==> src/rtl/int_res_arbiter.sv <==
// Round-robin, burst-locked arbiter sharing int_res_mem's single read/write port pair; grant lands one IDLE cycle after a request.
// A transfer is combinational with the owner's valid; non-owners see req_ready low; read data returns READ_LATENCY cycles later, routed by tag.
module int_res_arbiter #(
  parameter int NUM_REQ      = 4,
  parameter int ADDR_W       = 16,
  parameter int DATA_W       = 32,
  parameter int READ_LATENCY = 2,
  parameter int MAX_BURST    = 16
) (
  input  logic                      clk,
  input  logic                      rst,
  input  logic [NUM_REQ-1:0]        req_valid,
  input  logic [NUM_REQ-1:0]        req_write,
  input  logic [NUM_REQ-1:0]        req_last,
  input  logic [NUM_REQ-1:0]        req_width,
  input  logic [NUM_REQ*ADDR_W-1:0] req_addr,
  input  logic [NUM_REQ*DATA_W-1:0] req_data,
  output logic [NUM_REQ-1:0]        req_ready,
  output logic [NUM_REQ-1:0]        rsp_valid,
  output logic [DATA_W-1:0]         rsp_data,
  output logic                      mem_chip_en,
  output logic                      mem_read_en,
  output logic [ADDR_W-1:0]         mem_read_addr,
  output logic                      mem_read_width,
  input  logic [DATA_W-1:0]         mem_read_data,
  output logic                      mem_write_en,
  output logic [ADDR_W-1:0]         mem_write_addr,
  output logic                      mem_write_width,
  output logic [DATA_W-1:0]         mem_write_data
);

  localparam int OW = (NUM_REQ > 1) ? $clog2(NUM_REQ) : 1;
  localparam int CW = (MAX_BURST > 1) ? $clog2(MAX_BURST) : 1;
  localparam logic [CW-1:0] CNT_LAST = CW'(MAX_BURST - 1);
  localparam logic [OW-1:0] IDX_LAST = OW'(NUM_REQ - 1);

  typedef enum logic {
    IDLE   = 1'b0,
    LOCKED = 1'b1
  } state_t;

  typedef struct packed {
    logic          vld;
    logic [OW-1:0] tag;
  } rd_tag_t;

  state_t            state_q, state_d;
  logic [OW-1:0]     owner_q, owner_d;
  logic [OW-1:0]     rr_ptr_q, rr_ptr_d;
  logic [CW-1:0]     burst_cnt_q, burst_cnt_d;
  logic [OW-1:0]     cand;
  logic [OW-1:0]     pick_idx;
  logic              pick_vld;
  logic [OW-1:0]     owner_inc;
  rd_tag_t           tag_pipe_q [READ_LATENCY];
  rd_tag_t           tag_tail;

  logic [ADDR_W-1:0] addr_arr [NUM_REQ];
  logic [DATA_W-1:0] data_arr [NUM_REQ];
  logic              own_vld;
  logic              own_write;
  logic              own_last;
  logic              own_width;
  logic [ADDR_W-1:0] own_addr;
  logic [DATA_W-1:0] own_data;
  logic              xfer;
  logic              rel_burst;

  for (genvar g = 0; g < NUM_REQ; g++) begin : g_unpack
    assign addr_arr[g] = req_addr[g*ADDR_W +: ADDR_W];
    assign data_arr[g] = req_data[g*DATA_W +: DATA_W];
  end

  // Walk offsets from the far end so the candidate closest to rr_ptr wins.
  always_comb begin
    pick_vld = 1'b0;
    pick_idx = rr_ptr_q;
    cand     = '0;
    for (int i = NUM_REQ - 1; i >= 0; i--) begin
      cand = OW'((int'(rr_ptr_q) + i) % NUM_REQ);
      if (req_valid[cand]) begin
        pick_vld = 1'b1;
        pick_idx = cand;
      end
    end
  end

  assign own_vld   = req_valid[owner_q];
  assign own_write = req_write[owner_q];
  assign own_last  = req_last[owner_q];
  assign own_width = req_width[owner_q];
  assign own_addr  = addr_arr[owner_q];
  assign own_data  = data_arr[owner_q];

  assign owner_inc = (owner_q == IDX_LAST) ? '0 : owner_q + 1'b1;
  assign xfer      = (state_q == LOCKED) & own_vld;
  assign rel_burst = xfer & (own_last | (burst_cnt_q == CNT_LAST));

  always_ff @(posedge clk or posedge rst) begin
    if (rst) begin
      state_q     <= IDLE;
      owner_q     <= '0;
      rr_ptr_q    <= '0;
      burst_cnt_q <= '0;
    end else begin
      state_q     <= state_d;
      owner_q     <= owner_d;
      rr_ptr_q    <= rr_ptr_d;
      burst_cnt_q <= burst_cnt_d;
    end
  end

  always_comb begin
    state_d     = state_q;
    owner_d     = owner_q;
    rr_ptr_d    = rr_ptr_q;
    burst_cnt_d = burst_cnt_q;
    case (state_q)
      IDLE: begin
        if (pick_vld) begin
          owner_d = pick_idx;
          state_d = LOCKED;
        end
      end
      LOCKED: begin
        // An idle owner keeps the lock; only a completed transfer can release it.
        if (rel_burst) begin
          state_d     = IDLE;
          rr_ptr_d    = owner_inc;
          burst_cnt_d = '0;
        end else if (xfer) begin
          burst_cnt_d = burst_cnt_q + 1'b1;
        end
      end
      default: state_d = IDLE;
    endcase
  end

  always_comb begin
    req_ready       = '0;
    mem_read_en     = 1'b0;
    mem_read_addr   = '0;
    mem_read_width  = 1'b0;
    mem_write_en    = 1'b0;
    mem_write_addr  = '0;
    mem_write_width = 1'b0;
    mem_write_data  = '0;
    mem_chip_en     = (state_q == LOCKED) | (|req_valid);
    if (state_q == LOCKED) begin
      req_ready[owner_q] = 1'b1;
      if (own_vld) begin
        if (own_write) begin
          mem_write_en    = 1'b1;
          mem_write_addr  = own_addr;
          mem_write_width = own_width;
          mem_write_data  = own_data;
        end else begin
          mem_read_en    = 1'b1;
          mem_read_addr  = own_addr;
          mem_read_width = own_width;
        end
      end
    end
  end

  // Tags ride alongside the memory's read latency so responses survive a handover.
  always_ff @(posedge clk or posedge rst) begin
    if (rst) begin
      for (int i = 0; i < READ_LATENCY; i++) begin
        tag_pipe_q[i] <= '0;
      end
    end else begin
      tag_pipe_q[0] <= '{vld: mem_read_en, tag: owner_q};
      for (int i = 1; i < READ_LATENCY; i++) begin
        tag_pipe_q[i] <= tag_pipe_q[i-1];
      end
    end
  end

  assign tag_tail = tag_pipe_q[READ_LATENCY-1];

  always_comb begin
    rsp_valid = '0;
    rsp_data  = '0;
    if (tag_tail.vld) begin
      rsp_valid[tag_tail.tag] = 1'b1;
      rsp_data                = mem_read_data;
    end
  end

endmodule

==> config.mk <==
export PLATFORM = ihp-sg13g2
export DESIGN_NAME = int_res_arbiter
export DESIGN_NICKNAME = d
export VERILOG_FILES = /design/src/rtl/int_res_arbiter.sv
export SDC_FILE = /design/constraint.sdc
export NUM_CORES = 1
export LEC_CHECK = 0
export ABC_AREA = 1
export BUFFER_PORTS_ARGS = -buffer_cell sg13g2_buf_2
export CAP_MARGIN = 0
export CORE_AREA = 20 20 138 141
export CTS_BUF_LIST = sg13g2_buf_8 sg13g2_buf_16
export DETAILED_ROUTE_END_ITERATION = 16
export DIE_AREA = 0 0 158 161
export PLACE_DENSITY_LB_ADDON = 0.08
export SYNTH_ARGS = -nofsm -noshare
export SYNTH_HDL_FRONTEND = slang
export SYNTH_SLANG_ARGS = --single-unit
==> constraint.sdc <==
create_clock -name clk -period 1.3 [get_ports clk]
set_clock_uncertainty 0.15 [all_clocks]
set_input_delay 0.065 -clock clk [delete_from_list [all_inputs] [get_ports clk]]
set_output_delay 0.065 -clock clk [all_outputs]
set_load 0.05 [all_outputs]
**Yosys cells after proc, flatten, opt, wreduce, memory -nomap -nowiden**

Index checks and enable logic that the tools add are counted.

- Add/sub/neg operators: 5
- $mul: 0
- Div/mod/pow operators: 0
- Order comparisons: 9
- Equal/unequal tests: 2
- Shift-type cells: 0
- Muxes and demuxes: 64
- Bitwise logic cells: 6
- Reductions and logical operators: 7

Operators by type and width:

| kind | number |
|---|---|
| 2-to-1 mux 32 bit | 6 |
| 2-to-1 mux 16 bit | 8 |
| binary-select mux 32 bit (select 2 bit) | 1 |
| binary-select mux 16 bit (select 2 bit) | 1 |
| 2-to-1 mux 1 bit | 28 |
| < comparator 2 x 3 -> 1 bit, second input constant | 6 |
| binary-select mux 1 bit (select 2 bit) | 8 |
| 2-to-1 mux 4 bit | 4 |
| 2-to-1 mux 2 bit | 5 |
| AND reduction 2 bit | 3 |
| adder 2 x 1 -> 2 bit, second input constant | 2 |
| adder 2 bit, second input constant | 2 |
| adder 4 x 1 -> 4 bit, second input constant | 1 |
| demux 1 bit (select 2 bit) | 2 |
| equality test 4 bit, second input constant | 1 |
| >= comparator 2 x 1 -> 1 bit, second input constant | 2 |
| OR reduction 4 bit | 1 |
| >= comparator 3 bit, second input constant | 1 |
| NOT 2 -> 3 bit | 1 |
| bitwise AND 1 bit | 2 |
| equality test 2 bit, second input constant | 1 |
| logical AND 1 bit | 2 |
| OR 1 bit | 2 |
| one-hot mux 1 bit (2 select lines) | 1 |
| 2 further kinds | 2 |

- Register bits after elaboration: 15
- Bits in latches: 0
- Memory bits (writable): 0
- Bits in read-only memories: 0
- Input bits: 242
- Output and inout port bits: 109
- Logic and storage cells: 101
- Memories kept: 0

**Depth between registers and ports, before layout**

Gate-level depths: netlist (run 1).

- Depth in word-level cells: 9
- Depth in mapped cells: 12
- Mapped depth without buffers: 11

**Worst setup path after synthesis (run 1)**

OpenSTA, ideal clock, no wires.

- Kind: reg-to-output
- Start: register owner_q[1]
- End: output port mem_write_addr[0]
- Arrival: 1.439 ns
- Data required time: 1.085 ns
- Slack: -0.354 ns
- Cell stages (with the launch flop): 12
- Buffers on the path: 3
- Cell sequence: dfrbpq_1 > inv_1 > nor2_1 > buf_4 > a22oi_1 > nand2_1 > nand2_2 > nor2_2 > inv_2 > buf_4 > buf_8 > nor2b_1

- Longest elaborated chain between the ends: 7
- Elaborated cells between the ends (all ways): 11
- Those cells by class: mux (10); bitwise (1)

RTL lines:

| item | line | RTL |
|---|---|---|
| from (decl) | 48 | `logic [OW-1:0] owner_q, owner_d;` |
| from (signal assigned) | 107 | `owner_q <= owner_d;` |
| NOT 2 -> 3 bit (implied by the code) | 92 | `assign own_addr = addr_arr[owner_q];` |
| binary-select mux 16 bit (select 2 bit) | 92 |  |
| 2-to-1 mux 16 bit (implied by the code) (2 in series) | 92 |  |
| 2-to-1 mux 16 bit | 152 | `if (own_write) begin` |
| 2-to-1 mux 16 bit (*) | 151 | `if (own_vld) begin` |
| 2-to-1 mux 16 bit (*) | 149 | `if (state_q == LOCKED) begin` |
| to (decl) | 27 | `output logic [ADDR_W-1:0] mem_write_addr,` |

Mark *: on every way between the ends. The rest lies on a longest branch, timed or not. The select of a mux whose other input is x is not followed.

**Worst setup path after layout (run 1)**

- Start: register owner_q[0]
- End: output port mem_read_addr[6]

- Longest elaborated chain between the ends: 7
- Elaborated cells between the ends (all ways): 11
- Those cells by class: mux (10); bitwise (1)

RTL lines:

| item | line | RTL |
|---|---|---|
| NOT 2 -> 3 bit (implied by the code) | 92 |  |
| binary-select mux 16 bit (select 2 bit) | 92 |  |
| 2-to-1 mux 16 bit (implied by the code) (2 in series) | 92 |  |
| 2-to-1 mux 16 bit | 152 |  |
| 2-to-1 mux 16 bit (*) | 151 |  |
| 2-to-1 mux 16 bit (*) | 149 |  |
| to (decl) | 23 | `output logic [ADDR_W-1:0] mem_read_addr,` |

Marks and branches as above.

==> results of run 1 <==
[sequential cells by signal (all words and copies together) (netlist names)]
signal	count
burst_cnt_q	4
state_q	1
tag_pipe_q	6
rr_ptr_q	2
owner_q	2
[worst max-delay path: cells and delay by family (launching register included)]
kind	cells	cell delay, ns
AND/OR/NAND/NOR	3	0.26
flip-flops	1	0.23
AO/OA/AOI/OAI	2	0.22
buffers and inverters	4	0.40
[metal layers]
metal / vias up / global-route usage
Metal2: 2022 / 0.307
Metal4: 0 / 0.0104
Metal5: - / 0
Metal3: 157 / 0.188
Metal1: 2218 / -
[path summary, 6_finish.rpt]
kind                               endpoint  slack [ns]
max                        mem_read_addr[6]       -0.16
min                           tag_pipe_q[0]        0.04
max reg2reg                     rr_ptr_q[0]       -0.05
min reg2reg                   tag_pipe_q[0]        0.04
max in group asynchronous        owner_q[0]        0.71
min in group asynchronous    burst_cnt_q[1]        0.09
[repair_timing]
item | CTS | global route
resized for setup | 149 | 20
setup endpoints to repair | 67 | 75
setup buffers | 5 | 7
pin swaps | 1 | 4
[where the power goes]
group          internal (mW)  switching [mW]
Combinational           3.86            4.37
Clock                  0.289           0.137
Sequential             0.921           0.123
[area by class of cell]
type / instances / area, sq um / area share
clock buffer: 5 / 118 / 0.0124
clock inverter: 3 / 16.3 / 0.00172
inverter: 49 / 298 / 0.0314
multi-input combinational: 300 / 3080 / 0.325
sequential: 15 / 740 / 0.0781
timing repair buffer: 434 / 5230 / 0.551
[placed cells by master (no fill, tap or decap), types with 2 or more instances in the layout]
master and instances:
nand2_2 2, buf_16 3, nor3_1 11, o21ai_1 4, nand2_1 73, nor2_1 16
nor2_2 6, dfrbpq_1 12, inv_1 45, a21oi_2 32, inv_2 4, nand3_1 3
and2_1 2, nor2b_2 35, buf_1 37, inv_4 2, dfrbpq_2 3, a22oi_1 103
buf_8 88, a21oi_1 6, buf_2 303, buf_4 8
[metrics by stage]
step                utilization  cell area (sq um)  hold WS [ns]
global route              0.688               9480        0.0426
global placement          0.586               8080        0.0361
CTS                       0.673               9280        0.0413
detailed placement        0.586               8080        0.0356
finish                    0.688               9480        0.0414
floorplan                     -               4410        0.0336
[logic make-up (layout without fill, tap and decap cells)]
family	count (synthesis)	after routing	synth area share
XOR/XNOR	2	2	0.00716
AND/OR/NAND/NOR	152	152	0.302
flip-flops	15	15	0.181
AO/OA/AOI/OAI	146	146	0.373
buffers and inverters	82	491	0.137
==> impl_metrics.tcl, run 1 <==
set metrics [dict create \
    cts_max_path_buffers 2 \
    finalMaxSlewViolations 0 \
    worstMarginPinSlew_ns 0.205 \
    violations "setup timing" \
    synth-seq-cells 15 \
    max_freq_ghz 0.687 \
    wire_per_inst_um 30.3 \
    hold_path_class "register to register" \
    cp_data_required_time_ns 1.09 \
    cts_tree "done" \
    tap_cells 0 \
    synth_seq_area_share 0.181 \
    r2r_cells 10 \
    slew_headroom 0.918 \
    ys.flop_type "dfrbpq_1" \
    drive_above_1_share 0.604 \
    p_leak_nw 386 \
    dp_slack_ns -0.0301 \
    period_minus_slack_ns 1.46 \
    hold_path_depth 0 \
    crit_path_start_kind "register" \
    fill_cells 683 \
    synth_top_area_frac 0.276 \
    fin_crit_sh 1.12 \
    dp.cells 786 \
    overflow 0 \
    cts_made_buffers 5 \
    ir_drop_mv 22.3 \
    antenna_left 0 \
    drt_iter0_markers 276 \
    via_per_inst 5.46 \
    io_buffers 350 \
    antenna_found_initial 0 \
    nets 1047 \
    fp.dieArea_sq_um 25400 \
    ys_top_cells_by_count "103 x a22oi_1, 73 x nand2_1, 46 x inv_1" \
    min_from "tag_pipe_q[3]" \
    clk_pin_slew_ns 0.02 \
    floorplan.die.width_um 158 \
    drt-metal2-wl_um 12700 \
    power_density_nw_per_um2 1020 \
    synth_area_leaders "a22oi_1 28%, dfrbpq_1 18%, nand2_1 13%, a21oi_1 8.5%, nor2b_1 8.1%" \
    htree_levels 2 \
    start_util 0.294 \
    p_total_mw 9.70 \
    outcome "complete, but fails checks" \
    hold_buffers 0 \
    detailed_place_hpwl_um 20700 \
    vias 4397 \
    path_class "register to output pin" \
    track_usage 0.123 \
    grt_pass1_vias 4448 \
    grt_max_degree 9 \
    yosysTopAreaCell "a22oi_1" \
    synth.distinct_cells 24 \
    grt_pass1_wl_um 34400 \
    antennaDiodeCount 0 \
    cp.arrival_ns 1.24 \
    setup_ws_ns -0.156 \
    top_layer_used "Metal4" \
    metal3_wirelength_um 10500 \
    path_cells "nor2_2 > a22oi_1 > inv_1 > a221oi_1 > buf_1 > nand2_2 > buf_8 > nor2b_2 > buf_8" \
    syn_inst 397 \
    cp-startpoint "owner_q[0]" \
    coreArea_sq_um 13800 \
    cp_max_fo 8 \
    drc_errors 0 \
    pin_count 351 \
    setup_viol 74 \
    rsz0062_at_grt "true" \
    drt_pass1_iterations 4 \
    drt_wl_total_um 24400 \
    end_kind "output pin" \
    finalHoldViolations 0 \
    ys_warn_count 1 \
    place_congestion 0.683 \
    crit_top_cell "buf_8" \
    slowest_delay_ns 0.23 \
    root_buffer "buf_8" \
    dieHeight_um 161 \
    area_growth_pct 134 \
    synth.most_common_cell "a22oi_1" \
    rows 31 \
    mappedNetlistArea_sq_um 4060 \
    reg2reg_from "owner_q[0]" \
    fin_setup_tns_ns -8.05 \
    cts.sinks 15 \
    fanout_violations 0 \
    clkLatencyLatePin_ns 0.14 \
    maxCapViolCount 0 \
    avgSynthCellArea_sq_um 10.2 \
    syn_nets 639 \
    cp_slowest_cell "dfrbpq_2" \
    stdcell_count 806 \
    dr_wl_metal4_um 1280 \
]
Note: power is estimated with default switching activity, not from simulation.
==> run 2: changes to the inputs <==
--- a/config.mk
+++ b/config.mk
@@ -8,10 +8,12 @@
 export ABC_AREA = 1
 export BUFFER_PORTS_ARGS = -buffer_cell sg13g2_buf_2
 export CAP_MARGIN = 0
-export CORE_AREA = 20 20 138 141
+export CELL_PAD_IN_SITES_DETAIL_PLACEMENT = 1
+export CELL_PAD_IN_SITES_GLOBAL_PLACEMENT = 1
+export CORE_AREA = 20 20 160 163
 export CTS_BUF_LIST = sg13g2_buf_8 sg13g2_buf_16
 export DETAILED_ROUTE_END_ITERATION = 16
-export DIE_AREA = 0 0 158 161
+export DIE_AREA = 0 0 180 183
 export PLACE_DENSITY_LB_ADDON = 0.08
 export SYNTH_ARGS = -nofsm -noshare
 export SYNTH_HDL_FRONTEND = slang
==> impl_metrics.tcl, run 2 (synthesis results as in run 1) <==
set metrics [dict create \
    maxCapViolCount 0 \
    ir_drop_mv 32.4 \
    regMostFlops "tag_pipe_q" \
    overflow 0 \
    io_buffers 350 \
    wire_per_inst_um 34.6 \
    setup_ws_ns -0.166 \
    p_leak_nw 651 \
    rows 37 \
    reg_top3 "tag_pipe_q: 6 flops, burst_cnt_q: 4 flops" \
    place_congestion 0.667 \
    root_buffer "buf_8" \
    via_per_inst 5.36 \
    area_growth_pct 134 \
    slew_headroom 0.917 \
    drive_above_1_share 0.620 \
    fp.dieArea_sq_um 32900 \
    vias 4341 \
    htree_levels 2 \
    clk_pin_slew_ns 0.02 \
    cts_tree "done" \
    path_class "register to output pin" \
    largest_reg_flops 6 \
    tap_cells 0 \
    cp_slowest_cell "dfrbpq_2" \
    finalHoldViolations 0 \
    reg2reg_slack_ns -0.05 \
    max_freq_ghz 0.682 \
    p_total_mw 9.71 \
    dieHeight_um 183 \
    cp_data_required_time_ns 1.09 \
    grt_max_degree 9 \
    cts_made_buffers 5 \
    min_from "tag_pipe_q[3]" \
    path_cells "inv_2 > nor2_2 > a22oi_1 > nand2_1 > nand2_2 > nor2_2 > inv_4 > buf_8 > buf_4 > a21oi_2 > buf_8" \
    drt_pass1_iterations 4 \
    cp_max_fo 6 \
    final_common_cell "buf_2" \
    outcome "complete, but fails checks" \
    holdPathEnd "tag_pipe_q[0]" \
    drt_wl_total_um 28000 \
    detailed_place_hpwl_um 24400 \
    coreArea_sq_um 19500 \
    r2r_end "rr_ptr_q[0]" \
    end_kind "output pin" \
    power_density_nw_per_um2 1020 \
    finalMaxSlewViolations 0 \
    cts_max_path_buffers 2 \
    start_util 0.208 \
    r2r_cells 10 \
    hold_path_depth 0 \
    reg2reg_from "owner_q[1]" \
    nets 1051 \
    rsz0062_at_grt "true" \
    slowest_delay_ns 0.21 \
    pin_count 351 \
    drc_errors 0 \
    track_usage 0.109 \
    cp.arrival_ns 1.25 \
    antenna_left 0 \
    antenna_found_initial 0 \
    violations "setup timing" \
    grt_pass1_vias 4684 \
    grt_pass1_wl_um 39100 \
    drt_iter0_markers 253 \
    cp-startpoint "owner_q[1]" \
    floorplan.die.width_um 180 \
    cts.sinks 15 \
    period_minus_slack_ns 1.47 \
    fin_crit_sh 1.13 \
    worstMarginPinSlew_ns 0.208 \
    hold_path_class "register to register" \
    fanout_violations 0 \
    clkLatencyLatePin_ns 0.14 \
    post-route-util 0.486 \
    layout_common_cells "309 x buf_2, 103 x a22oi_1, 83 x buf_8" \
    crit_path_start_kind "register" \
    antennaDiodeCount 0 \
    setup_viol 73 \
]
[run 2: repair_timing]
| item | 4_1_cts | 5_1_grt |
|---|---|---|
| hold buffers | 0 | 0 |
| pin swaps | 9 | 4 |
| gates resized for setup | 165 | 16 |
| setup buffers | 7 | 4 |
| setup endpoints to repair | 69 | 77 |
[run 2: worst max path at each step]
stage	slack (ns)	end	depth (start not counted)
global placement	-0.10	mem_write_data[24]	8
detailed placement	-0.13	mem_write_data[24]	8
CTS	-0.15	mem_write_data[24]	11
finish	-0.17	mem_write_data[4]	11
global route	-0.23	mem_write_data[24]	11
floorplan	-0.18	mem_write_data[1]	10
[run 2: layout make-up]
cell class	instances	area, sq um
timing repair buffer	438	5240
multi-input combinational	300	3090
clock buffer	5	118
inverter	49	283
fill	1479	10000
clock inverter	3	16.3
sequential	15	740
[run 2: per-layer routing]
layer | global-route usage | vias up | routed length [um]
Metal3 | 0.160 | 87 | 11500
Metal4 | 0.00152 | 2 | 520
Metal1 | - | 2225 | -
Metal2 | 0.293 | 2027 | 15900
Metal5 | 0 | - | 74
[run 2: worst max-delay path, delay by kind of cell (launching register included)]
| kind | cells | cell delay, ns |
|---|---|---|
| and+or+nand+nor | 4 | 0.32 |
| buffers and inverters | 5 | 0.40 |
| AOI/OAI and AO/OA | 2 | 0.17 |
| DFF | 1 | 0.21 |
[run 2: power breakdown]
part | switching [mW] | internal (mW) | total (mW)
combinational | 4.43 | 3.83 | 8.26
clock | 0.135 | 0.289 | 0.425
sequential | 0.109 | 0.921 | 1.03
[run 2: per-stage QoR]
step	setup TNS (ns)	hold slack (ns)	worst slack [ns]	area, sq um	instances
finish	-8.72	0.0410	-0.166	9490	810
global route	-14.46	0.0404	-0.235	9490	810
CTS	-7.94	0.0412	-0.149	9340	807
detailed placement	-3.78	0.0348	-0.128	8090	793
global placement	-1.35	0.0352	-0.102	8090	793
floorplan	-8.63	0.0336	-0.175	4410	397
==> run 3: changes to the inputs <==
--- a/config.mk
+++ b/config.mk
@@ -10,10 +10,11 @@
 export CAP_MARGIN = 0
 export CELL_PAD_IN_SITES_DETAIL_PLACEMENT = 1
 export CELL_PAD_IN_SITES_GLOBAL_PLACEMENT = 1
-export CORE_AREA = 20 20 160 163
+export CORE_AREA = 20 20 157 160
 export CTS_BUF_LIST = sg13g2_buf_8 sg13g2_buf_16
+export CTS_CLUSTER_SIZE = 7
 export DETAILED_ROUTE_END_ITERATION = 16
-export DIE_AREA = 0 0 180 183
+export DIE_AREA = 0 0 177 180
 export PLACE_DENSITY_LB_ADDON = 0.08
 export SYNTH_ARGS = -nofsm -noshare
 export SYNTH_HDL_FRONTEND = slang
==> constraint.sdc (replaced) <==
create_clock -name clk -period 1.86 [get_ports clk]
set_clock_uncertainty 0.15 [all_clocks]
set_input_delay 0.093 -clock clk [delete_from_list [all_inputs] [get_ports clk]]
set_output_delay 0.093 -clock clk [all_outputs]
set_load 0.05 [all_outputs]
==> impl_metrics.tcl, run 3 (synthesis results as in run 1) <==
set metrics [dict create \
    reg2reg_slack_ns 0.28 \
    antennaDiodeCount 0 \
    setup_ws_ns 0.130 \
    max_freq_ghz 0.578 \
    outcome "finished clean" \
    io_buffers 350 \
    cts.sinks 15 \
    tap_cells 0 \
    hold_buffers 0 \
    path_cells "nand2_1 > inv_2 > a22oi_1 > nand2_1 > nand2_2 > nor2_2 > inv_2 > buf_1 > buf_2 > a21oi_1 > buf_4" \
    path_class "register to output pin" \
    drt_pass1_iterations 4 \
    antenna_found_initial 0 \
    worstMarginPinSlew_ns 0.224 \
    period_minus_slack_ns 1.73 \
    start_util 0.218 \
    floorplan.die.width_um 177 \
    slowest_delay_ns 0.23 \
    slew_headroom 0.911 \
    cp_data_required_time_ns 1.62 \
    maxCapViolCount 0 \
    setup_viol 0 \
    dp_slack_ns 0.127 \
    drt_wl_total_um 25700 \
    vias 4139 \
    layout_common_cells "356 x buf_2, 103 x a22oi_1, 73 x nand2_1" \
    cp_max_fo 8 \
    cts_made_buffers 5 \
    drive_above_1_share 0.496 \
    crit_path_start_kind "register" \
    reg_top3 "tag_pipe_q: 6 flops, burst_cnt_q: 4 flops" \
    wire_per_inst_um 33.5 \
    clkLatencyLatePin_ns 0.14 \
    cp.arrival_ns 1.49 \
    holdWs_ns 0.0431 \
    cts_tree "done" \
    fill_cells 1567 \
    hold_path_class "register to register" \
    pin_count 351 \
    area_growth_pct 85.0 \
    drt_iter0_markers 192 \
    drc_errors 0 \
    cts_max_path_buffers 2 \
    antenna_left 0 \
    finalHoldViolations 0 \
    cp_num_buf_inv 5 \
    rows 36 \
    track_usage 0.102 \
    nets 1011 \
    via_per_inst 5.39 \
    crit_family "buffers and inverters" \
    detailed_place_hpwl_um 23100 \
    place_congestion 0.669 \
    fin_crit_sh 0.930 \
    clk_pin_slew_ns 0.02 \
    power_density_nw_per_um2 661 \
    final_common_cell "buf_2" \
    finalMaxSlewViolations 0 \
    fp.dieArea_sq_um 31900 \
    grt_pass1_vias 4385 \
    fanout_violations 0 \
    largest_reg_flops 6 \
    root_buffer "buf_8" \
    grt_max_degree 9 \
    cp_slowest_cell "dfrbpq_2" \
    p_leak_nw 655 \
    htree_levels 2 \
    overflow 0 \
    grt_pass1_wl_um 35300 \
    regMostFlops "tag_pipe_q" \
    dieHeight_um 180 \
    ir_drop_mv 12.5 \
    coreArea_sq_um 18600 \
    end_kind "output pin" \
]
==> run 3: cell count changes in the layout (fill, tap and decap cells not counted), moves of 3 or more <==
cell,previous run,this run
buf_8,83,6
buf_2,309,356
buf_1,28,36
nor2b_2,35,0
a21oi_2,32,1
nand2_2,5,2
a21oi_1,6,37
nor2b_1,1,36
buf_4,21,5
nand2_1,70,73
==> run 3: through the flow <==
stage               instance area [sq um]   util  setup TNS [ns]  power, mW  cells
finish                               7500  0.403               0       4.96    768
global route                         7500  0.403         -0.0386       5.27    768
CTS                                  7430  0.399               0       4.91    767
detailed placement                   7300  0.392               0       4.60    761
global placement                     7300  0.392               0       4.55    761
floorplan                            4060      -               0       3.39    397
==> run 3: worst paths after layout <==
kind                               start                 end  depth (start not counted)
max                           owner_q[0]  mem_write_data[17]                         11
min                        tag_pipe_q[5]       tag_pipe_q[2]                          0
max reg2reg                   owner_q[0]      burst_cnt_q[1]                         11
min reg2reg                tag_pipe_q[5]       tag_pipe_q[2]                          0
max in group asynchronous            rst         rr_ptr_q[0]                          4
min in group asynchronous            rst       tag_pipe_q[5]                          2
==> run 3: layer usage <==
| metal | routed length, um | track usage | vias up |
|---|---|---|---|
| Metal5 | 0 | 0 | - |
| Metal4 | 483 | 0.00125 | 0 |
| Metal3 | 12400 | 0.174 | 68 |
| Metal2 | 12800 | 0.240 | 1936 |
| Metal1 | - | - | 2135 |
==> run 3: layout make-up <==
class                      instances  area (sq um)  area share
timing repair buffer             398          3590       0.478
multi-input combinational        300          2780       0.371
sequential                        15           738      0.0984
inverter                          49           274      0.0365
clock buffer                       5           118      0.0157
clock inverter                     1          5.44    0.000725
==> run 3: what timing repair did <==
action | CTS | global route
setup buffers | 0 | 1
setup endpoints to repair | 20 | 53
gates resized for setup | 4 | 18
pin swaps | 0 | 1
==> run 3: worst register-to-register path: stages, from the launching register on <==
cell,delay [ns]
dfrbpq_2,0.23
nand2_1,0.10
inv_2,0.09
buf_1,0.17
buf_1,0.22
a22oi_1,0.09
nand2_1,0.05
nor2_1,0.04
nor2_2,0.15
inv_1,0.08
o21ai_1,0.05
nor2_1,0.04
==> run 3: where the power goes <==
group          switching, mW  internal [mW]  total (mW)
Combinational           2.64           1.29        3.93
Clock                 0.0917          0.199       0.291
Sequential            0.0934          0.642       0.735
